The PDK used here is ASAP7 with modified .lib files: the timing, capacitance and power values were changed, while the .lef, .gds and wire RC files are unchanged. All results below are for the modified .lib, and differ from what the original PDK gives.

`src/rtl/mc_pkg.sv`:
```
// Shared encodings for the multicycle sequencer: states, opcodes and datapath select codes.
package mc_pkg;

  typedef enum logic [2:0] {
    StIdle   = 3'd0,
    StFetch  = 3'd1,
    StDecode = 3'd2,
    StExec   = 3'd3,
    StMem    = 3'd4,
    StWb     = 3'd5
  } state_e;

  localparam logic [2:0] OpR       = 3'b000;
  localparam logic [2:0] OpLw      = 3'b001;
  localparam logic [2:0] OpSw      = 3'b010;
  localparam logic [2:0] OpBeq     = 3'b011;
  localparam logic [2:0] OpJ       = 3'b100;
  localparam logic [2:0] OpAddi    = 3'b101;
  localparam logic [2:0] OpAndi    = 3'b110;
  localparam logic [2:0] OpIllegal = 3'b111;

  localparam logic [1:0] AluAdd   = 2'b00;
  localparam logic [1:0] AluSub   = 2'b01;
  localparam logic [1:0] AluFunct = 2'b10;
  localparam logic [1:0] AluAnd   = 2'b11;

  localparam logic [1:0] SrcBReg   = 2'b00;
  localparam logic [1:0] SrcBFour  = 2'b01;
  localparam logic [1:0] SrcBImm   = 2'b10;
  localparam logic [1:0] SrcBImmSh = 2'b11;

  localparam logic [1:0] PcAlu    = 2'b00;
  localparam logic [1:0] PcAluOut = 2'b01;
  localparam logic [1:0] PcJump   = 2'b10;

endpackage

```
`src/rtl/mc_output_decode.sv`:
```
// Combinational strobe decode for the multicycle sequencer: (state, opcode, mem_ready) -> datapath
// controls. Anything not driven for a state stays 0.
module mc_output_decode
  import mc_pkg::*;
(
  input  state_e     state_i,
  input  logic [2:0] op_i,
  input  logic       mem_ready_i,
  output logic       pc_write_o,
  output logic       pc_write_cond_o,
  output logic       ir_write_o,
  output logic       i_or_d_o,
  output logic       mem_read_o,
  output logic       mem_write_o,
  output logic       mem_to_reg_o,
  output logic       reg_dst_o,
  output logic       reg_write_o,
  output logic       alu_src_a_o,
  output logic [1:0] alu_src_b_o,
  output logic [1:0] alu_op_o,
  output logic [1:0] pc_source_o,
  output logic       illegal_op_o
);

  always_comb begin
    pc_write_o      = 1'b0;
    pc_write_cond_o = 1'b0;
    ir_write_o      = 1'b0;
    i_or_d_o        = 1'b0;
    mem_read_o      = 1'b0;
    mem_write_o     = 1'b0;
    mem_to_reg_o    = 1'b0;
    reg_dst_o       = 1'b0;
    reg_write_o     = 1'b0;
    alu_src_a_o     = 1'b0;
    alu_src_b_o     = SrcBReg;
    alu_op_o        = AluAdd;
    pc_source_o     = PcAlu;
    illegal_op_o    = 1'b0;

    case (state_i)
      StFetch: begin
        mem_read_o  = 1'b1;
        alu_src_b_o = SrcBFour;
        ir_write_o  = mem_ready_i;
        pc_write_o  = mem_ready_i;
      end
      StDecode: begin
        // ALU precomputes the branch target while the opcode is examined.
        alu_src_b_o = SrcBImmSh;
        if (op_i == OpJ) begin
          pc_write_o  = 1'b1;
          pc_source_o = PcJump;
        end
        illegal_op_o = (op_i == OpIllegal);
      end
      StExec: begin
        alu_src_a_o = 1'b1;
        case (op_i)
          OpR: begin
            alu_src_b_o = SrcBReg;
            alu_op_o    = AluFunct;
          end
          OpAndi: begin
            alu_src_b_o = SrcBImm;
            alu_op_o    = AluAnd;
          end
          OpBeq: begin
            alu_src_b_o     = SrcBReg;
            alu_op_o        = AluSub;
            pc_write_cond_o = 1'b1;
            pc_source_o     = PcAluOut;
          end
          default: begin
            alu_src_b_o = SrcBImm;
            alu_op_o    = AluAdd;
          end
        endcase
      end
      StMem: begin
        i_or_d_o    = 1'b1;
        mem_read_o  = (op_i == OpLw);
        mem_write_o = (op_i == OpSw);
      end
      StWb: begin
        reg_write_o  = 1'b1;
        reg_dst_o    = (op_i == OpR);
        mem_to_reg_o = (op_i == OpLw);
      end
      default: ;
    endcase
  end

endmodule

```
`src/rtl/multicycle_control.sv`:
```
// Multicycle instruction sequencer: FETCH/DECODE/EXEC/MEM/WB walk with memory-ready stalls and a
// retired-instruction counter.
module multicycle_control
  import mc_pkg::*;
#(
  parameter int unsigned COUNT_W = 16
) (
  input  logic               clk,
  input  logic               reset_n,
  input  logic               run,
  input  logic [2:0]         opcode,
  input  logic               mem_ready,
  output logic               pc_write,
  output logic               pc_write_cond,
  output logic               ir_write,
  output logic               i_or_d,
  output logic               mem_read,
  output logic               mem_write,
  output logic               mem_to_reg,
  output logic               reg_dst,
  output logic               reg_write,
  output logic               alu_src_a,
  output logic [1:0]         alu_src_b,
  output logic [1:0]         alu_op,
  output logic [1:0]         pc_source,
  output logic               illegal_op,
  output logic [2:0]         state,
  output logic [COUNT_W-1:0] instr_count
);

  state_e             state_q, state_d, fetch_or_idle;
  logic [2:0]         op_q, op_d, dec_op;
  logic [COUNT_W-1:0] count_q, count_d;
  logic               retire;

  // op_q only becomes valid after DECODE, so DECODE itself looks at the live opcode.
  assign dec_op        = (state_q == StDecode) ? opcode : op_q;
  assign fetch_or_idle = run ? StFetch : StIdle;

  always_comb begin
    state_d = state_q;
    op_d    = op_q;
    retire  = 1'b0;
    case (state_q)
      StIdle:  if (run) state_d = StFetch;
      StFetch: if (mem_ready) state_d = StDecode;
      StDecode: begin
        op_d = opcode;
        if (opcode == OpJ) begin
          retire  = 1'b1;
          state_d = fetch_or_idle;
        end else if (opcode == OpIllegal) begin
          state_d = StIdle;
        end else begin
          state_d = StExec;
        end
      end
      StExec: begin
        case (op_q)
          OpR, OpAddi, OpAndi: state_d = StWb;
          OpLw, OpSw:          state_d = StMem;
          OpBeq: begin
            retire  = 1'b1;
            state_d = fetch_or_idle;
          end
          default:             state_d = StIdle;
        endcase
      end
      StMem: begin
        if (mem_ready) begin
          if (op_q == OpSw) begin
            retire  = 1'b1;
            state_d = fetch_or_idle;
          end else begin
            state_d = StWb;
          end
        end
      end
      StWb: begin
        retire  = 1'b1;
        state_d = fetch_or_idle;
      end
      default: state_d = StIdle;
    endcase
  end

  assign count_d = retire ? count_q + COUNT_W'(1) : count_q;

  always_ff @(posedge clk) begin
    if (!reset_n) begin
      state_q <= StIdle;
      op_q    <= OpR;
      count_q <= '0;
    end else begin
      state_q <= state_d;
      op_q    <= op_d;
      count_q <= count_d;
    end
  end

  assign state       = state_q;
  assign instr_count = count_q;

  mc_output_decode u_decode (
    .state_i         (state_q),
    .op_i            (dec_op),
    .mem_ready_i     (mem_ready),
    .pc_write_o      (pc_write),
    .pc_write_cond_o (pc_write_cond),
    .ir_write_o      (ir_write),
    .i_or_d_o        (i_or_d),
    .mem_read_o      (mem_read),
    .mem_write_o     (mem_write),
    .mem_to_reg_o    (mem_to_reg),
    .reg_dst_o       (reg_dst),
    .reg_write_o     (reg_write),
    .alu_src_a_o     (alu_src_a),
    .alu_src_b_o     (alu_src_b),
    .alu_op_o        (alu_op),
    .pc_source_o     (pc_source),
    .illegal_op_o    (illegal_op)
  );

endmodule

```
`config.mk`:
```
export PLATFORM = asap7
export DESIGN_NAME = multicycle_control
export DESIGN_NICKNAME = d
export VERILOG_FILES = /design/src/rtl/mc_pkg.sv /design/src/rtl/mc_output_decode.sv /design/src/rtl/multicycle_control.sv
export SDC_FILE = /design/constraint.sdc
export NUM_CORES = 1
export LEC_CHECK = 0
export BC_NLDM_LIB_FILES = /design/modified/asap7sc7p5t_AO_RVT_FF_nldm_211120.lib /design/modified/asap7sc7p5t_INVBUF_RVT_FF_nldm_220122.lib /design/modified/asap7sc7p5t_OA_RVT_FF_nldm_211120.lib /design/modified/asap7sc7p5t_SIMPLE_RVT_FF_nldm_211120.lib /design/modified/asap7sc7p5t_SEQ_RVT_FF_nldm_220123.lib
export BUFFER_PORTS_ARGS = -buffer_cell BUFx3_ASAP7_75t_R
export CORE_MARGIN = 1.5
export CORE_UTILIZATION = 53
export CORNER = BC
export DETAILED_ROUTE_END_ITERATION = 6
export GPL_TIMING_DRIVEN = 0
export PLACE_DENSITY = 0.81
export SLEW_MARGIN = 20
export SYNTH_ARGS = -nofsm -noshare
export SYNTH_HDL_FRONTEND = slang
export SYNTH_SLANG_ARGS = --single-unit
```
`constraint.sdc`:
```
# times in ps, capacitances in fF
create_clock -name clk -period 220 [get_ports clk]
set_input_delay 11 -clock clk [delete_from_list [all_inputs] [get_ports clk]]
set_output_delay 11 -clock clk [all_outputs]
set_load 1 [all_outputs]
```
`asap7_excerpts/config.mk`:
```
# Excerpt of asap7/config.mk
# A value set with ?= is a default, which the design's own settings replace.
export DONT_USE_CELLS          = *x1p*_ASAP7* *xp*_ASAP7*
export DONT_USE_CELLS          += SDF* ICG*
export PLACE_DENSITY ?= 0.60
export MIN_ROUTING_LAYER       ?= M2
export MIN_CLK_ROUTING_LAYER   ?= M4
export MAX_ROUTING_LAYER       ?= M7
```
`asap7_excerpts/tech.lef`:
```
# Excerpt of asap7/lef/asap7_tech_1x_201209.lef
LAYER M1
  TYPE ROUTING ;
  DIRECTION VERTICAL ;
  PITCH 0.036 ;
  WIDTH 0.018 ;
END M1
LAYER M2
  TYPE ROUTING ;
  DIRECTION HORIZONTAL ;
  WIDTH 0.018 ;
  PITCH 0.045 0.036 ;
END M2
LAYER M3
  TYPE ROUTING ;
  DIRECTION VERTICAL ;
  PITCH 0.036 ;
  WIDTH 0.018 ;
END M3
LAYER M4
  TYPE ROUTING ;
  DIRECTION HORIZONTAL ;
  PITCH 0.048 ;
  WIDTH 0.024 ;
END M4
LAYER M5
  TYPE ROUTING ;
  DIRECTION VERTICAL ;
  PITCH 0.048 ;
  WIDTH 0.024 ;
END M5
LAYER M6
  TYPE ROUTING ;
  DIRECTION HORIZONTAL ;
  PITCH 0.064 ;
  WIDTH 0.032 ;
END M6
LAYER M7
  TYPE ROUTING ;
  DIRECTION VERTICAL ;
  PITCH 0.064 ;
  WIDTH 0.032 ;
  TYPE ROUTING ;
  DIRECTION VERTICAL ;
END M7
# Excerpt of asap7/lef/asap7sc7p5t_28_R_1x_220121a.lef
SITE asap7sc7p5t
  CLASS CORE ;
  SIZE 0.054 BY 0.270 ;
END asap7sc7p5t
```
`asap7_excerpts/setRC.tcl`:
```
# Excerpt of asap7/setRC.tcl
# kohm/um and fF/um, for estimates until the routed wires are extracted.
set_layer_rc -layer M2 -resistance 4.62311E-02 -capacitance 1.84542E-01
set_layer_rc -layer M3 -resistance 3.63251E-02 -capacitance 1.53955E-01
set_layer_rc -layer M4 -resistance 2.03083E-02 -capacitance 1.89434E-01
set_layer_rc -layer M5 -resistance 1.93005E-02 -capacitance 1.71593E-01
set_layer_rc -layer M6 -resistance 1.18619E-02 -capacitance 1.76146E-01
set_layer_rc -layer M7 -resistance 1.25311E-02 -capacitance 1.47030E-01
set_wire_rc -signal -resistance 3.23151E-02 -capacitance 1.73323E-01
set_wire_rc -clock -resistance 5.13971E-02 -capacitance 1.44549E-01
```
`asap7_excerpts/modified/cells.lib`:
```
/* Modified .lib (not the original ASAP7 values) */
/* An excerpt, not the whole library; the values are the modified ones that the flow read. Cells:
   for some kinds of gate, the type with the most total area after synthesis (run 1). It also covers
   part of the worst setup path after layout (run 1). Some of that path's arcs have their delay
   table, with only the index points near the path's slews and loads. The other tables are samples,
   cut to their first index points. All files have the units and conditions of the first. Other
   cells, attributes and tables are omitted. */
/* /design/modified/asap7sc7p5t_AO_RVT_FF_nldm_211120.lib (modified) */
library (asap7sc7p5t_AO_RVT_FF_nldm_211120) {
  delay_model : table_lookup;
  capacitive_load_unit (1,ff);
  leakage_power_unit : "1pW";
  time_unit : "1ps";
  voltage_unit : "1V";
  input_threshold_pct_fall : 50;
  input_threshold_pct_rise : 50;
  nom_voltage : 0.77;
  output_threshold_pct_fall : 50;
  output_threshold_pct_rise : 50;
  slew_lower_threshold_pct_fall : 10;
  slew_lower_threshold_pct_rise : 10;
  slew_upper_threshold_pct_fall : 90;
  slew_upper_threshold_pct_rise : 90;
  lu_table_template (delay_template_7x7_x1) {
    variable_1 : input_net_transition;
    variable_2 : total_output_net_capacitance;
  }
  cell (AO21x1_ASAP7_75t_R) {
    area : 0.08748;
    leakage_power () {
      value : 44.2882;
    }
    pin (Y) {
      direction : output;
      function : "(A1 * A2) + (B)";
    }
    pin (A1) {
      direction : input;
      capacitance : 0.917612;
    }
    pin (A2) {
      direction : input;
      capacitance : 0.938576;
    }
    pin (B) {
      direction : input;
      capacitance : 0.939005;
    }
  }
  cell (AO21x2_ASAP7_75t_R) {
    area : 0.10206;
    pin (Y) {
      direction : output;
      function : "(A1 * A2) + (B)";
      timing () {
        related_pin : "A2";
        timing_sense : positive_unate;
        timing_type : combinational;
        cell_fall (delay_template_7x7_x1) {
          index_1 ("10, 20, 40");
          index_2 ("2.88, 5.76");
          values ( \
            "19.3018, 23.1754", \
            "22.1339, 25.9858", \
            "26.7043, 30.6489" \
          );
        }
      }
    }
    pin (A1) {
      direction : input;
      capacitance : 0.91706;
    }
    pin (A2) {
      direction : input;
      capacitance : 0.940626;
    }
    pin (B) {
      direction : input;
      capacitance : 0.941;
    }
  }
}
/* /design/modified/asap7sc7p5t_INVBUF_RVT_FF_nldm_220122.lib (modified) */
library (asap7sc7p5t_INVBUF_RVT_FF_nldm_211120) {
  lu_table_template (delay_template_7x7_x1) {
    variable_1 : input_net_transition;
    variable_2 : total_output_net_capacitance;
  }
  cell (BUFx3_ASAP7_75t_R) {
    area : 0.08748;
    pin (Y) {
      direction : output;
      function : "A";
      timing () {
        related_pin : "A";
        timing_sense : positive_unate;
        timing_type : combinational;
        cell_rise (delay_template_7x7_x1) {
          index_1 ("5, 10, 20");
          index_2 ("1.44, 2.88");
          values ( \
            "8.81532, 10.0857", \
            "9.97713, 11.231", \
            "12.0274, 13.2962" \
          );
        }
      }
    }
    pin (A) {
      direction : input;
      capacitance : 0.908502;
    }
  }
  cell (BUFx6f_ASAP7_75t_R) {
    area : 0.1458;
    leakage_power () {
      value : 143.512;
    }
    pin (Y) {
      direction : output;
      function : "A";
    }
    pin (A) {
      direction : input;
      capacitance : 1.74644;
    }
  }
  cell (INVx1_ASAP7_75t_R) {
    area : 0.04374;
    leakage_power () {
      value : 15.3296;
    }
    pin (Y) {
      direction : output;
      function : "!A";
    }
    pin (A) {
      direction : input;
      capacitance : 0.847808;
    }
  }
  cell (INVx4_ASAP7_75t_R) {
    area : 0.08748;
    pin (Y) {
      direction : output;
      function : "!A";
      timing () {
        related_pin : "A";
        timing_sense : negative_unate;
        timing_type : combinational;
        cell_fall (delay_template_7x7_x1) {
          index_1 ("20, 40");
          index_2 ("2.88, 5.76, 11.52");
          values ( \
            "7.98571, 11.1377, 15.9935", \
            "9.99201, 14.2501, 20.7303" \
          );
        }
      }
    }
    pin (A) {
      direction : input;
      capacitance : 3.21569;
    }
  }
}
/* /design/modified/asap7sc7p5t_OA_RVT_FF_nldm_211120.lib (modified) */
library (asap7sc7p5t_OA_RVT_FF_nldm_211120) {
  lu_table_template (delay_template_7x7_x1) {
    variable_1 : input_net_transition;
    variable_2 : total_output_net_capacitance;
  }
  power_lut_template (power_template_7x7_x1) {
    variable_1 : input_transition_time;
    variable_2 : total_output_net_capacitance;
  }
  cell (OA211x2_ASAP7_75t_R) {
    area : 0.11664;
    leakage_power () {
      value : 87.896;
    }
    pin (Y) {
      direction : output;
      function : "(A1 * B * C) + (A2 * B * C)";
      timing () {
        related_pin : "A1";
        timing_sense : positive_unate;
        timing_type : combinational;
        cell_rise (delay_template_7x7_x1) {
          index_1 ("5, 10, 20");
          index_2 ("1.44, 2.88, 5.76");
          values ( \
            "13.9385, 16.0153, 19.4455", \
            "14.9607, 16.9686, 20.4152", \
            "16.9287, 18.9854, 22.4191" \
          );
        }
      }
      internal_power () {
        related_pin : "C";
        when : "(!A1 * A2 * B)";
        rise_power (power_template_7x7_x1) {
          index_1 ("5, 10");
          index_2 ("1.44, 2.88, 5.76");
          values ( \
            "0.145123, 0.148916, 0.154756", \
            "0.143777, 0.147442, 0.153332" \
          );
        }
      }
    }
    pin (A1) {
      direction : input;
      capacitance : 0.746809;
    }
    pin (A2) {
      direction : input;
      capacitance : 0.787178;
    }
    pin (B) {
      direction : input;
      capacitance : 0.603083;
    }
    pin (C) {
      direction : input;
      capacitance : 0.61722;
    }
  }
}
/* /design/modified/asap7sc7p5t_SIMPLE_RVT_FF_nldm_211120.lib (modified) */
library (asap7sc7p5t_SIMPLE_RVT_FF_nldm_250407) {
  lu_table_template (delay_template_7x7) {
    variable_1 : input_net_transition;
    variable_2 : total_output_net_capacitance;
  }
  power_lut_template (power_template_7x7) {
    variable_1 : input_transition_time;
    variable_2 : total_output_net_capacitance;
  }
  cell (AND3x1_ASAP7_75t_R) {
    area : 0.08748;
    cell_leakage_power : 32.2411;
    leakage_power () {
      value : 32.2411;
    }
    pin (Y) {
      direction : output;
      function : "(A * B * C)";
      timing () {
        related_pin : "C";
        timing_sense : positive_unate;
        timing_type : combinational;
        cell_rise (delay_template_7x7) {
          index_1 ("5, 10");
          index_2 ("0.72, 1.44");
          values ( \
            "10.1093, 11.6462", \
            "10.5044, 12.0385" \
          );
        }
      }
      internal_power () {
        related_pin : "C";
        rise_power (power_template_7x7) {
          index_1 ("5, 10, 20");
          index_2 ("0.72, 1.44, 2.88");
          values ( \
            "0.239003, 0.245493, 0.253325", \
            "0.231955, 0.238376, 0.246232", \
            "0.225416, 0.229617, 0.236615" \
          );
        }
      }
    }
    pin (A) {
      direction : input;
      capacitance : 0.97345;
    }
    pin (B) {
      direction : input;
      capacitance : 0.912546;
    }
    pin (C) {
      direction : input;
      capacitance : 0.961671;
    }
  }
  cell (NAND2x1_ASAP7_75t_R) {
    area : 0.08748;
    cell_leakage_power : 32.8603;
    leakage_power () {
      value : 32.8603;
    }
    pin (Y) {
      direction : output;
      function : "(!A) + (!B)";
      timing () {
        related_pin : "A";
        timing_sense : negative_unate;
        timing_type : combinational;
        cell_rise (delay_template_7x7) {
          index_1 ("5, 10");
          index_2 ("0.72, 1.44");
          values ( \
            "5.04071, 6.34218", \
            "6.10609, 7.41533" \
          );
        }
      }
    }
    pin (A) {
      direction : input;
      capacitance : 1.10056;
    }
    pin (B) {
      direction : input;
      capacitance : 1.10216;
    }
  }
  cell (NOR2x1_ASAP7_75t_R) {
    area : 0.08748;
    cell_leakage_power : 27.9825;
    leakage_power () {
      value : 27.9825;
    }
    pin (Y) {
      direction : output;
      function : "(!A * !B)";
      timing () {
        related_pin : "A";
        timing_sense : negative_unate;
        timing_type : combinational;
        cell_rise (delay_template_7x7) {
          index_1 ("5, 10, 20");
          index_2 ("0.72, 1.44");
          values ( \
            "5.76612, 7.3715", \
            "6.80184, 8.45846", \
            "8.13618, 10.1113" \
          );
        }
      }
    }
    pin (A) {
      direction : input;
      capacitance : 1.11123;
    }
    pin (B) {
      direction : input;
      capacitance : 1.12627;
    }
  }
  cell (OR3x2_ASAP7_75t_R) {
    area : 0.10206;
    pin (Y) {
      direction : output;
      function : "(A) + (B) + (C)";
      timing () {
        related_pin : "B";
        timing_sense : positive_unate;
        timing_type : combinational;
        cell_fall (delay_template_7x7) {
          index_1 ("10, 20, 40");
          index_2 ("5.76, 11.52, 23.04");
          values ( \
            "30.3245, 37.701, 50.8789", \
            "32.4073, 39.784, 52.9657", \
            "36.3875, 43.7824, 56.9906" \
          );
        }
      }
    }
    pin (A) {
      direction : input;
      capacitance : 0.752757;
    }
    pin (B) {
      direction : input;
      capacitance : 0.705104;
    }
    pin (C) {
      direction : input;
      capacitance : 0.739919;
    }
  }
  cell (OR4x1_ASAP7_75t_R) {
    area : 0.10206;
    cell_leakage_power : 39.6083;
    leakage_power () {
      value : 39.6083;
    }
    pin (Y) {
      direction : output;
      function : "(A) + (B) + (C) + (D)";
    }
    pin (A) {
      direction : input;
      capacitance : 0.755469;
    }
    pin (B) {
      direction : input;
      capacitance : 0.705692;
    }
    pin (C) {
      direction : input;
      capacitance : 0.704184;
    }
    pin (D) {
      direction : input;
      capacitance : 0.725009;
    }
  }
  cell (XNOR2x2_ASAP7_75t_R) {
    area : 0.16038;
    cell_leakage_power : 100.337;
    leakage_power () {
      value : 100.337;
    }
    pin (Y) {
      direction : output;
      function : "(A * B) + (!A * !B)";
      timing () {
        related_pin : "B";
        timing_sense : non_unate;
        timing_type : combinational;
        cell_rise (delay_template_7x7) {
          index_1 ("10, 20");
          index_2 ("1.44, 2.88, 5.76");
          values ( \
            "23.2704, 25.6951, 30.0467", \
            "26.0891, 28.5123, 32.8672" \
          );
        }
      }
    }
    pin (A) {
      direction : input;
      capacitance : 1.43938;
    }
    pin (B) {
      direction : input;
      capacitance : 1.34907;
    }
  }
}
/* /design/modified/asap7sc7p5t_SEQ_RVT_FF_nldm_220123.lib (modified) */
library (asap7sc7p5t_SEQ_RVT_FF_nldm_220123) {
  lu_table_template (delay_template_7x7) {
    variable_1 : input_net_transition;
    variable_2 : total_output_net_capacitance;
  }
  power_lut_template (passive_power_template_7x1) {
    variable_1 : input_transition_time;
  }
  cell (DFFHQNx1_ASAP7_75t_R) {
    area : 0.2916;
    leakage_power () {
      value : 113.024;
    }
    pin (QN) {
      direction : output;
      function : "IQN";
    }
    pin (CLK) {
      direction : input;
      capacitance : 0.699493;
      internal_power () {
        when : "(!D * !QN)";
        fall_power (passive_power_template_7x1) {
          index_1 ("5, 10");
          values ( \
            "0.547454, 0.543034" \
          );
        }
      }
    }
    pin (D) {
      direction : input;
      capacitance : 0.832609;
    }
    ff (IQN,IQNN) {
      clocked_on : "CLK";
      next_state : "!D";
    }
  }
  cell (DFFHQNx2_ASAP7_75t_R) {
    area : 0.30618;
    pin (QN) {
      direction : output;
      function : "IQN";
      timing () {
        related_pin : "CLK";
        timing_sense : non_unate;
        timing_type : rising_edge;
        cell_rise (delay_template_7x7) {
          index_1 ("20, 40");
          index_2 ("1.44, 2.88, 5.76");
          values ( \
            "43.5267, 47.3786, 53.5183", \
            "47.2823, 51.1412, 57.2802" \
          );
        }
      }
    }
    pin (CLK) {
      direction : input;
      capacitance : 0.699425;
    }
    pin (D) {
      direction : input;
      capacitance : 0.832881;
    }
    ff (IQN,IQNN) {
      clocked_on : "CLK";
      next_state : "!D";
    }
  }
}
```
# results with the modified .lib
# Use of the excerpt's cells after synthesis (run 1)
[synth_cells_by_type]
columns = ["cell", "n", "total_area_um2"]
rows = [
  ["DFFHQNx1", 22, 6.415],
  ["OA211x2", 15, 1.750],
  ["AND3x1", 14, 1.225],
  ["INVx1", 24, 1.050],
  ["AO21x1", 9, 0.787],
  ["OR4x1", 7, 0.714],
  ["BUFx6f", 3, 0.437],
  ["NOR2x1", 5, 0.437],
  ["NAND2x1", 4, 0.350],
  ["XNOR2x2", 2, 0.321],
  ["INVx4", 2, 0.175],
  ["OR3x2", 1, 0.102],
  ["BUFx3", 1, 0.087],
  ["other types (18)", 72, 7.203],
  ["total", 181, 21.054],
]

# Cell delays on the worst setup path of the routed design (run 1)
# Extracted parasitics: loads include the wires, and delays are computed at the effective capacitance, not at the whole load.
[layout_path_start]
kind = "flip-flop to output port"
launch_clk_at_ps = 29.6
[layout_arcs]
columns = ["cell", "arc", "edges", "wire_delay_in_ps", "in_slew_ps", "output_load_fF", "arc_delay_ps", "t_out_ps"]
rows = [
  ["DFFHQNx2", "CLK to QN", "rise to rise", 0.0, 26.2, 4.49, 51.8, 81.3],
  ["INVx4", "A to Y", "rise to fall", 0.5, 26.1, 8.56, 13.8, 95.7],
  ["OR3x2", "B to Y", "fall to fall", 1.8, 21.4, 6.10, 32.7, 130.2],
  ["AO21x2", "A2 to Y", "fall to fall", 0.7, 21.5, 5.04, 25.1, 156.0],
  ["XNOR2x2", "B to Y", "fall to rise", 0.5, 17.0, 1.04, 24.6, 181.1],
  ["AND3x1", "C to Y", "rise to rise", 0.1, 8.5, 0.98, 10.9, 192.1],
  ["BUFx3", "A to Y", "rise to rise", 0.1, 6.5, 1.23, 8.9, 201.1],
]
[layout_path_end]
arrival_ps = 201.3
required_ps = 209.0
setup_slack_ps = 7.7

# results with the modified .lib
==> summary.txt, run 1 <==
Placed design
  • DPL Wire Length: between 300 and 400 µm
  • RD Place Congestion: 0.496
  • Port bufs: 42
  • Dpl ws: 22.1 ps

Timing
  • Period minus WS final: between 200 and 250 ps
  • Hold Fails Final Rpt: 0
  • Clock skew: 2.71 ps
  • Max Clk Rate: around 4700 MHz
  • RSZ-0062 raised after global routing: no
  • Setup TNS Final: 0 ps
  • Slew @ Worst Pin: 54.1 ps
  • Setup ws final: 7.75 ps
  • Final period util: 0.965
  • Slew Limit Headroom: 0.831
  • Final Max Tran Viols: 0
  • Worst hold margin: between 7 and 8 ps
  • Final setup fails: 0

Synth
  • FF+latch count, synth: 22
  • Post-synth net total: 188
  • Yosys warnings: 1
  • Avg Cell Area, Syn: 0.116 µm²
  • Mapped Area: 21.1 µm²
  • Netlist cell types: 31
  • Seq/Total Area, Yosys: 0.305
  • Ys async rst share: 0
  • Post-synthesis instance total: around 180
  • Primary FF master, synth: DFFHQNx1

Global routing
  • Total grt overflow: 0
  • Vias in the first global route: about 1.7k
  • Largest net degree at the start of global routing: 13
  • First-pass GRT wire length: 766 µm
  • GRT Util Overall: 0.0661

Routing
  • Vias per cell: 6.73
  • Wirelength per Cell: ~1.7 µm
  • Final wirelength: 475 µm
  • Number of DRC markers in iteration 0: 44
  • Drc violations: 0
  • Initial DRT Pass Iterations: 3
  • Vias: roughly 1.8k
  • Antenna Nets Post-Route: 0

CTS
  • Num CTS Buffers: 3
  • CTS sink cnt: 22
  • Worst-path clk slew: 26 ps
  • TritonCTS clock tree: built
  • Htree depth: 1
  • Worst-Skew Late Latency: 30 ps
  • Root cell of the clock tree: BUFx2
  • Deepest clock path buffer count: 2

Die
  • Die area: 86.5 µm²
  • Die height: ~9.3 µm
  • Core area: 37.2 µm²
  • Ports: 43
  • Core Rows: 22
  • Die X: a little over 9 µm
  • Initial Utilization: 0.566

Cells and area
  • Filler cell count: 202
  • Fin util: 0.716
  • Area occupied by multi-input gates: 12.2 µm²
  • Final Net Count: around 240
  • Area grow syn2layout: 26.6%
  • Antenna Cells: 0
  • Share of cells above drive strength 1: 0.513
  • Register area: 6.43 µm²

Power and ir drop
  • Sequential share of power: 0.260
  • Power Dens Cells: 21700 nW/µm²
  • Leak: between 10 and 15 nW
  • Peak VDD IR: around 6.6 mV
  • Pint: between 0.0003 and 0.0004 W
  • Switch Pwr: around 0.00027 W
  • Clock share of power: 0.158
  • Sw Ratio: 0.470
  • Logic pwr share: 0.582

Worst hold path
  • HP Class: in -> reg
  • Hold Path Cell Cnt: 4

Setup path
  • Critical path arrival: approximately 200 ps
  • Worst Setup Start Kind: flop
  • Reg2reg path depth: 5
  • Crit. End Element: primary output
  • WS Path Type: reg -> out
  • WP data required: 209 ps
  • Crit-path max FO: 9

Status
  • Status: finished, final reports clean

Job
  • Maxcap violations: 0
-- cell type report --
class	instances	share of cell area
Multi-Input combinational cell	119	0.460
Sequential cell	22	0.241
Timing Repair Buffer	45	0.147
Inverter	31	0.0580
Tap cell	44	0.0481
Buffer	9	0.0334
Clock buffer	4	0.0126
-- critical path, cell delays in order, from the launching register on --
cell      delay [ps]
DFFHQNx2          52
INVx4             14
OR3x2             33
AO21x2            25
XNOR2x2           25
AND3x1            11
BUFx3              9
-- per-layer routing --
layer | track usage | vias up | wire length, µm | part of all wire
M4 | 0.0252 | 36 | 41 | 0.086
M5 | 0.0193 | 0 | 21 | 0.044
M1 | - | 736 | - | -
M6 | 0 | 0 | 0 | 0
M7 | 0 | - | 0 | 0
M2 | 0.145 | 954 | 176 | 0.37
M3 | 0.131 | 117 | 235 | 0.49
-- state kept, by name, indices dropped and copies added (netlist names) --
signal,count
state,3
op_q,3
instr_count,16
-- placed cells by master (no fill, tap or decap), drive strengths merged, types with 9 or more instances in the layout --
cell     n
AND3    14
OA21     9
DFFHQN  22
AO21     9
AND2     9
OA211   15
INV     31
BUF     58
-- synth_stat cells, types with 5 or more instances --
cell,count,share of area
OR2x2,8,0.033
AND2x2,9,0.037
INVx1,24,0.050
OA21x2,9,0.044
OR4x1,7,0.034
OA211x2,15,0.083
AND3x1,14,0.058
AO21x1,9,0.037
DFFHQNx1,22,0.30
BUFx2,5,0.017
AND4x1,6,0.029
OR3x1,7,0.029
NOR2x1,5,0.021
OAI21x1,8,0.044
-- what timing repair did --
action,CTS,global route
gates resized for setup,1,3
endpoints found under the setup margin,4,3
hold buffers,1,0
setup buffers,2,0
hold endpoints to repair,2,0
-- power groups by stage --
stage | logic (W) | registers, W | clock network (W)
6_report | 0.000337 | 0.000151 | 0.0000912
5_1_grt | 0.000350 | 0.000151 | 0.0000959
4_1_cts | 0.000336 | 0.000151 | 0.0000916
3_5_place_dp | 0.000320 | 0.000159 | 0
3_3_place_gp | 0.000317 | 0.000159 | 0
2_1_floorplan | 0.000238 | 0.000157 | 0
-- through the flow --
step	cells	power, W	instance area (µm²)
4_1_cts	274	0.000578	26.6
5_1_grt	274	0.000597	26.7
6_report	274	0.000579	26.7
3_3_place_gp	267	0.000476	26.0
2_1_floorplan	181	0.000395	21.1
3_5_place_dp	267	0.000479	26.0
-- logic make-up (layout without fill, tap and decap cells) --
group                  after synthesis  after routing  share of synthesized area
flip-flops                          22             22                      0.305
XOR/XNOR                             3              3                     0.0229
AO/OA/AOI/OAI                       47             47                      0.249
AND/OR/NAND/NOR                     69             69                      0.308
buffers and inverters               40             89                      0.115
-- worst paths after layout --
kind	endpoint	startpoint	slack (ps)
worst min-delay path	op_q[0]	opcode[0]	7
worst min register to register	instr_count[15]	instr_count[15]	45
worst max register to register	instr_count[13]	instr_count[2]	22
worst max-delay path	alu_op[1]	state[2]	8
No activity file was read; power rests on OpenSTA's default activity.
==> run 2: changes to the inputs <==
--- a/config.mk
+++ b/config.mk
@@ -7,12 +7,14 @@
 export LEC_CHECK = 0
 export BC_NLDM_LIB_FILES = /design/modified/asap7sc7p5t_AO_RVT_FF_nldm_211120.lib /design/modified/asap7sc7p5t_INVBUF_RVT_FF_nldm_220122.lib /design/modified/asap7sc7p5t_OA_RVT_FF_nldm_211120.lib /design/modified/asap7sc7p5t_SIMPLE_RVT_FF_nldm_211120.lib /design/modified/asap7sc7p5t_SEQ_RVT_FF_nldm_220123.lib
 export BUFFER_PORTS_ARGS = -buffer_cell BUFx3_ASAP7_75t_R
+export CELL_PAD_IN_SITES_DETAIL_PLACEMENT = 1
+export CELL_PAD_IN_SITES_GLOBAL_PLACEMENT = 2
 export CORE_MARGIN = 1.5
-export CORE_UTILIZATION = 53
+export CORE_UTILIZATION = 32
 export CORNER = BC
 export DETAILED_ROUTE_END_ITERATION = 6
 export GPL_TIMING_DRIVEN = 0
-export PLACE_DENSITY = 0.81
+export PLACE_DENSITY_LB_ADDON = 0.1
 export SLEW_MARGIN = 20
 export SYNTH_ARGS = -nofsm -noshare
 export SYNTH_HDL_FRONTEND = slang
# results with the modified .lib
==> run 2 against run 1 <==
  * Sequential share of layout area shrank 0.22 points
  * Global-route usage shrank 1.2 points
  * Final area grew 1.1%
  * Critical path depth is the same
  * Worst setup slack gained 0.23 ps
  * Clock skew grew 0.31 ps
  * Largest power group unchanged
  * Combinational power is essentially flat
  * Non-clock buffer count is the same
  * Largest cell class unchanged
==> summary.txt, run 2 (synthesized netlist as in run 1, its figures left out) <==
Status
  • Status: finished, final reports clean (unchanged)

Power and ir drop
  • Tot Pwr: 0.000567 W (was 0.000579 W)
  • Sw Ratio: 0.478 (was 0.470)
  • Power Dens Cells: 21000 nW/µm² (was 21700 nW/µm²)
  • Peak VDD IR: 3.18 mV (was 6.57 mV)
  • Sequential share of power: 0.267 (was 0.260)
  • Pint: 0.000296 W (was 0.000307 W)
  • Switch Pwr: 0.000271 W (was 0.000272 W)
  • Logic pwr share: 0.597 (was 0.582)
  • Leak: 11.9 nW (about the same)
  • Clock share of power: 0.136 (was 0.158)

Timing
  • Clock skew: 3.02 ps (was 2.71 ps)
  • Worst hold margin: 7.71 ps (was 7.07 ps)
  • Final Max Tran Viols: 0 (unchanged)
  • Final setup fails: 0 (unchanged)
  • Hold Fails Final Rpt: 0 (unchanged)
  • Max Clk Rate: 4720 MHz (was 4710 MHz)
  • Slew @ Worst Pin: 54.9 ps (was 54.1 ps)
  • Setup TNS Final: 0 ps (unchanged)
  • Period minus WS final: 212 ps (about the same)
  • RSZ-0062 raised after global routing: no (unchanged)
  • Slew Limit Headroom: 0.828 (was 0.831)
  • Final period util: 0.964 (was 0.965)

Setup path
  • Reg2reg path depth: 7 (was 5)
  • Critical path arrival: 201 ps (about the same)
  • WP data required: 209 ps (about the same)
  • WS Path Type: reg -> out (unchanged)
  • Worst Setup Start Kind: flop (unchanged)
  • Reg2reg setup slack: 22 ps (about the same)
  • Worst flop-to-flop path endpoint: instr_count[10] (was instr_count[13])
  • Crit. End Element: primary output (unchanged)
  • Crit. Startpoint: state[2] (unchanged)
  • Crit-path max FO: 9 (unchanged)
  • Worst R2R Start: op_q[2] (was instr_count[2])

Die
  • Die X: 11.1 µm (was 9.30 µm)
  • Core Rows: 29 (was 22)
  • Ports: 43 (unchanged)
  • Initial Utilization: 0.334 (was 0.566)
  • Core area: 63.0 µm² (was 37.2 µm²)
  • Die height: 11.1 µm (was 9.30 µm)
  • Die area: 123 µm² (was 86.5 µm²)

Routing
  • Initial DRT Pass Iterations: 2 (was 3)
  • Final wirelength: 552 µm (was 475 µm)
  • Wirelength per Cell: 1.92 µm (was 1.73 µm)
  • Drc violations: 0 (unchanged)
  • WL M2: 228 µm (was 176 µm)
  • Vias: 1879 (was 1843)
  • DR WL M4: 45 µm (was 41 µm)
  • Number of DRC markers in iteration 0: 50 (was 44)
  • Vias per cell: 6.55 (was 6.73)
  • Antenna Nets Post-Route: 0 (unchanged)
  • Routed wl M3: 258 µm (was 235 µm)

CTS
  • Root cell of the clock tree: BUFx2 (unchanged)
  • Deepest clock path buffer count: 2 (unchanged)
  • Num CTS Buffers: 3 (unchanged)
  • Worst-Skew Late Latency: 29 ps (was 30 ps)
  • TritonCTS clock tree: built (unchanged)
  • CTS sink cnt: 22 (unchanged)
  • Worst-path clk slew: 26 ps (about the same)
  • Htree depth: 1 (unchanged)

Global routing
  • Vias in the first global route: 1858 (was 1679)
  • First-pass GRT wire length: 873 µm (was 766 µm)
  • GRT Util Overall: 0.0537 (was 0.0661)
  • Total grt overflow: 0 (unchanged)
  • Largest net degree at the start of global routing: 12 (was 13)

Worst hold path
  • Hold Startpoint: opcode[0] (unchanged)
  • Worst hold endpoint: op_q[0] (unchanged)
  • Hold Path Cell Cnt: 4 (unchanged)
  • HP Class: in -> reg (unchanged)

Cells and area
  • Antenna Cells: 0 (unchanged)
  • Filler cell count: 456 (was 202)
  • Final Non-Filler Cells: 287 (was 274)
  • Final Net Count: 238 (unchanged)
  • Share of cells above drive strength 1: 0.515 (was 0.513)
  • Area grow syn2layout: 28.0% (was 26.6%)
  • Most frequent cells in the layout: BUFx3, INVx1, DFFHQNx1, OA211x2, AND3x1 (unchanged)
  • Most common cell after layout, fill and taps aside: BUFx3 (unchanged)
  • Flip-flop count of the largest register after layout: 16 (unchanged)

Job
  • Maxcap violations: 0 (unchanged)

Placed design
  • Port bufs: 42 (unchanged)
  • RD Place Congestion: 0.530 (was 0.496)
  • Placed insts: 281 (was 267)
  • DPL Wire Length: 445 µm (was 379 µm)
[run 2: changes by cell type in the layout (fill, tap and decap cells not counted)]
cell      change
BUFx4f        -1
DFFHQNx1      -1
DFFHQNx2      +1
[run 2: layout make-up]
| type | count | area, µm² | area share |
|---|---|---|---|
| Clock buffer | 3 | 0.219 | 0.00811 |
| Sequential cell | 22 | 6.44 | 0.239 |
| Timing Repair Buffer | 45 | 3.92 | 0.145 |
| Multi-Input combinational cell | 119 | 12.2 | 0.454 |
| Buffer | 9 | 0.889 | 0.0330 |
| Tap cell | 58 | 1.69 | 0.0627 |
| Inverter | 31 | 1.55 | 0.0573 |
[run 2: worst max-delay path by stage]
stage                      endpoint  depth (start not counted)
CTS                        mem_read                          7
finish                    alu_op[1]                          6
floorplan           instr_count[13]                          5
global placement     instr_count[1]                          7
global route              alu_op[1]                          6
detailed placement   instr_count[1]                          7
[run 2: repair_timing]
action,4_1_cts,5_1_grt
hold buffers,1,0
setup endpoints to repair,4,1
setup buffers,2,0
endpoints found under the hold margin,2,0
gates resized for setup,3,2
[run 2: power groups by stage]
stage	clock network, W	logic, W	registers [W]
finish	0.0000771	0.000339	0.000151
global route	0.0000821	0.000354	0.000153
CTS	0.0000779	0.000340	0.000151
detailed placement	0	0.000324	0.000160
global placement	0	0.000321	0.000159
floorplan	0	0.000238	0.000157
[run 2: metrics by stage]
step,utilization,cell area [µm²],worst slack (ps)
6_report,0.428,27.0,7.98
5_1_grt,0.428,27.0,4.09
4_1_cts,0.427,26.9,2.83
3_5_place_dp,0.419,26.4,18.2
3_3_place_gp,0.419,26.4,22.3
2_1_floorplan,-,21.1,29.2
[run 2: worst max-delay path: stages, from the launching register on]
cell,delay [ps]
DFFHQNx2,52
INVx4,14
OR3x2,33
AO21x2,25
XNOR2x2,25
AND3x1,11
BUFx3,9
[run 2: per-layer routing]
layer,GRT usage,share of wire
M2,0.115,0.41
M3,0.107,0.47
M4,0.0261,0.082
M5,0.0118,0.034
M6,0,0
M7,0,0
==> run 3: changes to the inputs <==
--- a/config.mk
+++ b/config.mk
@@ -10,11 +10,12 @@
 export CELL_PAD_IN_SITES_DETAIL_PLACEMENT = 1
 export CELL_PAD_IN_SITES_GLOBAL_PLACEMENT = 2
 export CORE_MARGIN = 1.5
-export CORE_UTILIZATION = 32
+export CORE_UTILIZATION = 29
 export CORNER = BC
 export DETAILED_ROUTE_END_ITERATION = 6
 export GPL_TIMING_DRIVEN = 0
 export PLACE_DENSITY_LB_ADDON = 0.1
+export SETUP_SLACK_MARGIN = 30.0
 export SLEW_MARGIN = 20
 export SYNTH_ARGS = -nofsm -noshare
 export SYNTH_HDL_FRONTEND = slang
==> constraint.sdc (replaced) <==
# times in ps, capacitances in fF
create_clock -name clk -period 170 [get_ports clk]
set_input_delay 8.5 -clock clk [delete_from_list [all_inputs] [get_ports clk]]
set_output_delay 8.5 -clock clk [all_outputs]
set_load 1 [all_outputs]
# results with the modified .lib
==> run 3 against run 2 <==
  * The flow now finishes with violations (setup timing)
  * Cell count is 16% higher
  * Total power is 70% higher
  * Hold slack lost 5.3 ps
  * Critical path depth rose by 1
  * Clock power grew 47%
  * Sequential share of layout area fell by 3.3 points
  * Critical path type unchanged
  * Largest cell class unchanged
==> summary.txt, run 3 (synthesized netlist as in run 1, its figures left out) <==
Setup path
  • Crit. End Element: primary output (unchanged)
  • WP data required: 162 ps (was 209 ps)
  • Worst Setup Start Kind: flop (unchanged)
  • Critical path arrival: 187 ps (was 201 ps)
  • Crit-path max FO: 5 (was 9)
  • Reg2reg setup slack: -21 ps (was 22 ps)
  • WS Path Type: reg -> out (unchanged)

Global routing
  • M4 Usage GRT: 0.0220 (was 0.0261)
  • Vias in the first global route: 2017 (was 1858)
  • M2 Track Usage GR: 0.125 (was 0.115)
  • Gr busiest metal: M2 (unchanged)
  • GR Layer Usage M3: 0.115 (was 0.107)
  • Largest net degree at the start of global routing: 14 (was 12)
  • GRT Util Overall: 0.0574 (was 0.0537)
  • Total grt overflow: 0 (unchanged)
  • First-pass GRT wire length: 995 µm (was 873 µm)

Cells and area
  • Share of cells above drive strength 1: 0.637 (was 0.515)
  • Final Non-Filler Cells: 332 (was 287)
  • Antenna Cells: 0 (unchanged)
  • Design area: 31.8 µm² (was 27.0 µm²)
  • Filler cell count: 516 (was 456)
  • Flip-flop count of the largest register after layout: 16 (unchanged)
  • Area grow syn2layout: 50.8% (was 28.0%)
  • Final Net Count: 278 (was 238)
  • Most frequent cells in the layout: BUFx3, INVx1, OA211x2, BUFx6f, DFFHQNx1 (was BUFx3, INVx1, DFFHQNx1, OA211x2, AND3x1)
  • Most common cell after layout, fill and taps aside: BUFx3 (unchanged)

Timing
  • Worst hold margin: 2.39 ps (was 7.71 ps)
  • Slew Limit Headroom: 0.843 (was 0.828)
  • Clock skew: 3.87 ps (was 3.02 ps)
  • Slew @ Worst Pin: 50.3 ps (was 54.9 ps)
  • Hold Fails Final Rpt: 0 (unchanged)
  • Max Clk Rate: approximately 5100 MHz
  • Final period util: 1.15
  • RSZ-0062 raised after global routing: yes (was no)
  • Period minus WS final: 195 ps
  • Final Max Tran Viols: 0 (unchanged)
  • Setup ws final: -25.4 ps (was 7.98 ps)
  • Final setup fails: 31 (was 0)
  • Setup TNS Final: -421 ps (was 0 ps)

CTS
  • Deepest clock path buffer count: 2 (unchanged)
  • Worst-path clk slew: 30 ps (was 26 ps)
  • Worst-Skew Late Latency: 32 ps (was 29 ps)
  • Num CTS Buffers: 3 (unchanged)
  • Htree depth: 1 (unchanged)
  • CTS sink cnt: 22 (unchanged)
  • Root cell of the clock tree: BUFx2 (unchanged)
  • TritonCTS clock tree: built (unchanged)

Power and ir drop
  • Switch Pwr: 0.000424 W (was 0.000271 W)
  • Sequential share of power: 0.196 (was 0.267)
  • Power Dens Cells: 30400 nW/µm² (was 21000 nW/µm²)
  • Leak: 15.7 nW (was 11.9 nW)
  • Clock share of power: 0.117 (was 0.136)
  • Peak VDD IR: 5.79 mV (was 3.18 mV)
  • Logic pwr share: 0.687 (was 0.597)
  • Sw Ratio: 0.439 (was 0.478)
  • Pint: 0.000541 W (was 0.000296 W)

Die
  • Ports: 43 (unchanged)
  • Core Rows: 31 (was 29)
  • Die area: 133 µm² (was 123 µm²)
  • Initial Utilization: 0.297 (was 0.334)
  • Core area: 71.0 µm² (was 63.0 µm²)
  • Die X: 11.5 µm (was 11.1 µm)
  • Die height: 11.5 µm (was 11.1 µm)

Placed design
  • Placed insts: 285 (was 281)
  • RD Place Congestion: 0.511 (was 0.530)
  • DPL Wire Length: 452 µm (was 445 µm)
  • Port bufs: 42 (unchanged)
  • Dpl ws: -23.1 ps (was 18.2 ps)
  • DP Area: 26.8 µm² (was 26.4 µm²)

Routing
  • Number of DRC markers in iteration 0: 51 (was 50)
  • Vias: 2081 (was 1879)
  • Initial DRT Pass Iterations: 3 (was 2)
  • Antenna Nets Post-Route: 0 (unchanged)
  • Drc violations: 0 (unchanged)
  • Wirelength per Cell: 1.93 µm (was 1.92 µm)
  • Vias per cell: 6.27 (was 6.55)
  • Final wirelength: 642 µm (was 552 µm)

Worst hold path
  • HP Class: in -> reg (unchanged)

Status
  • Violated checks: setup timing
  • Status: finished, violations left (was finished, final reports clean)

Job
  • Maxcap violations: 0 (unchanged)
==> run 3: cell types whose count changed in the layout (fill, tap and decap cells not counted), moves of 3 or more <==
cell	delta
DFFHQNx1	-6
DFFHQNx2	+6
BUFx6f	+11
BUFx3	+31
AND3x1	-3
==> run 3: worst paths after layout <==
path              cells past startpoint             from               to
hold / removal                        4        opcode[0]          op_q[0]
setup / recovery                      7         state[2]        alu_op[1]
hold reg to reg                       2  instr_count[15]  instr_count[15]
setup reg to reg                      8         state[2]  instr_count[10]
==> run 3: power by group through the flow <==
stage               clock network, W  registers, W  logic, W
floorplan                          0      0.000206  0.000320
global route                0.000118      0.000190  0.000687
detailed placement                 0      0.000210  0.000433
finish                      0.000113      0.000189  0.000663
global placement                   0      0.000210  0.000429
CTS                         0.000113      0.000189  0.000560
==> run 3: area by class of cell <==
class | instances | area [µm²] | share of cell area
timing repair buffer | 85 | 7.89 | 0.248
sequential | 22 | 6.53 | 0.206
clock inverter | 1 | 0.0729 | 0.00230
buffer | 9 | 1.09 | 0.0344
tap | 62 | 1.81 | 0.0569
multi-input combinational | 119 | 12.5 | 0.395
clock buffer | 3 | 0.219 | 0.00689
inverter | 31 | 1.60 | 0.0505
==> run 3: routing by layer <==
metal | share of wire | wire length, µm
M4 | 0.069 | 44
M5 | 0.036 | 23
M6 | 0 | 0
M7 | 0 | 0
M3 | 0.49 | 316
M2 | 0.40 | 258
==> run 3: per-stage QoR <==
| step | power, W | util |
|---|---|---|
| 6_report | 0.000965 | 0.448 |
| 3_5_place_dp | 0.000642 | 0.378 |
| 5_1_grt | 0.000995 | 0.448 |
| 4_1_cts | 0.000862 | 0.426 |
| 2_1_floorplan | 0.000526 | - |
| 3_3_place_gp | 0.000638 | 0.378 |
==> run 3: worst max-delay path, cell delays in order, from the launching register on <==
cell and delay, ps:
DFFHQNx2 53, BUFx3 15, BUFx6f 11, AND4x1 8, AO21x2 22, XNOR2x2 25, AND3x1 11, BUFx3 9
==> run 3: timing repair <==
item,CTS,global route
cloned,1,0
pin swaps,10,11
setup endpoints to repair,38,37
resized for setup,17,8
endpoints found under the hold margin,2,0
hold buffers,1,0
setup buffers,29,12
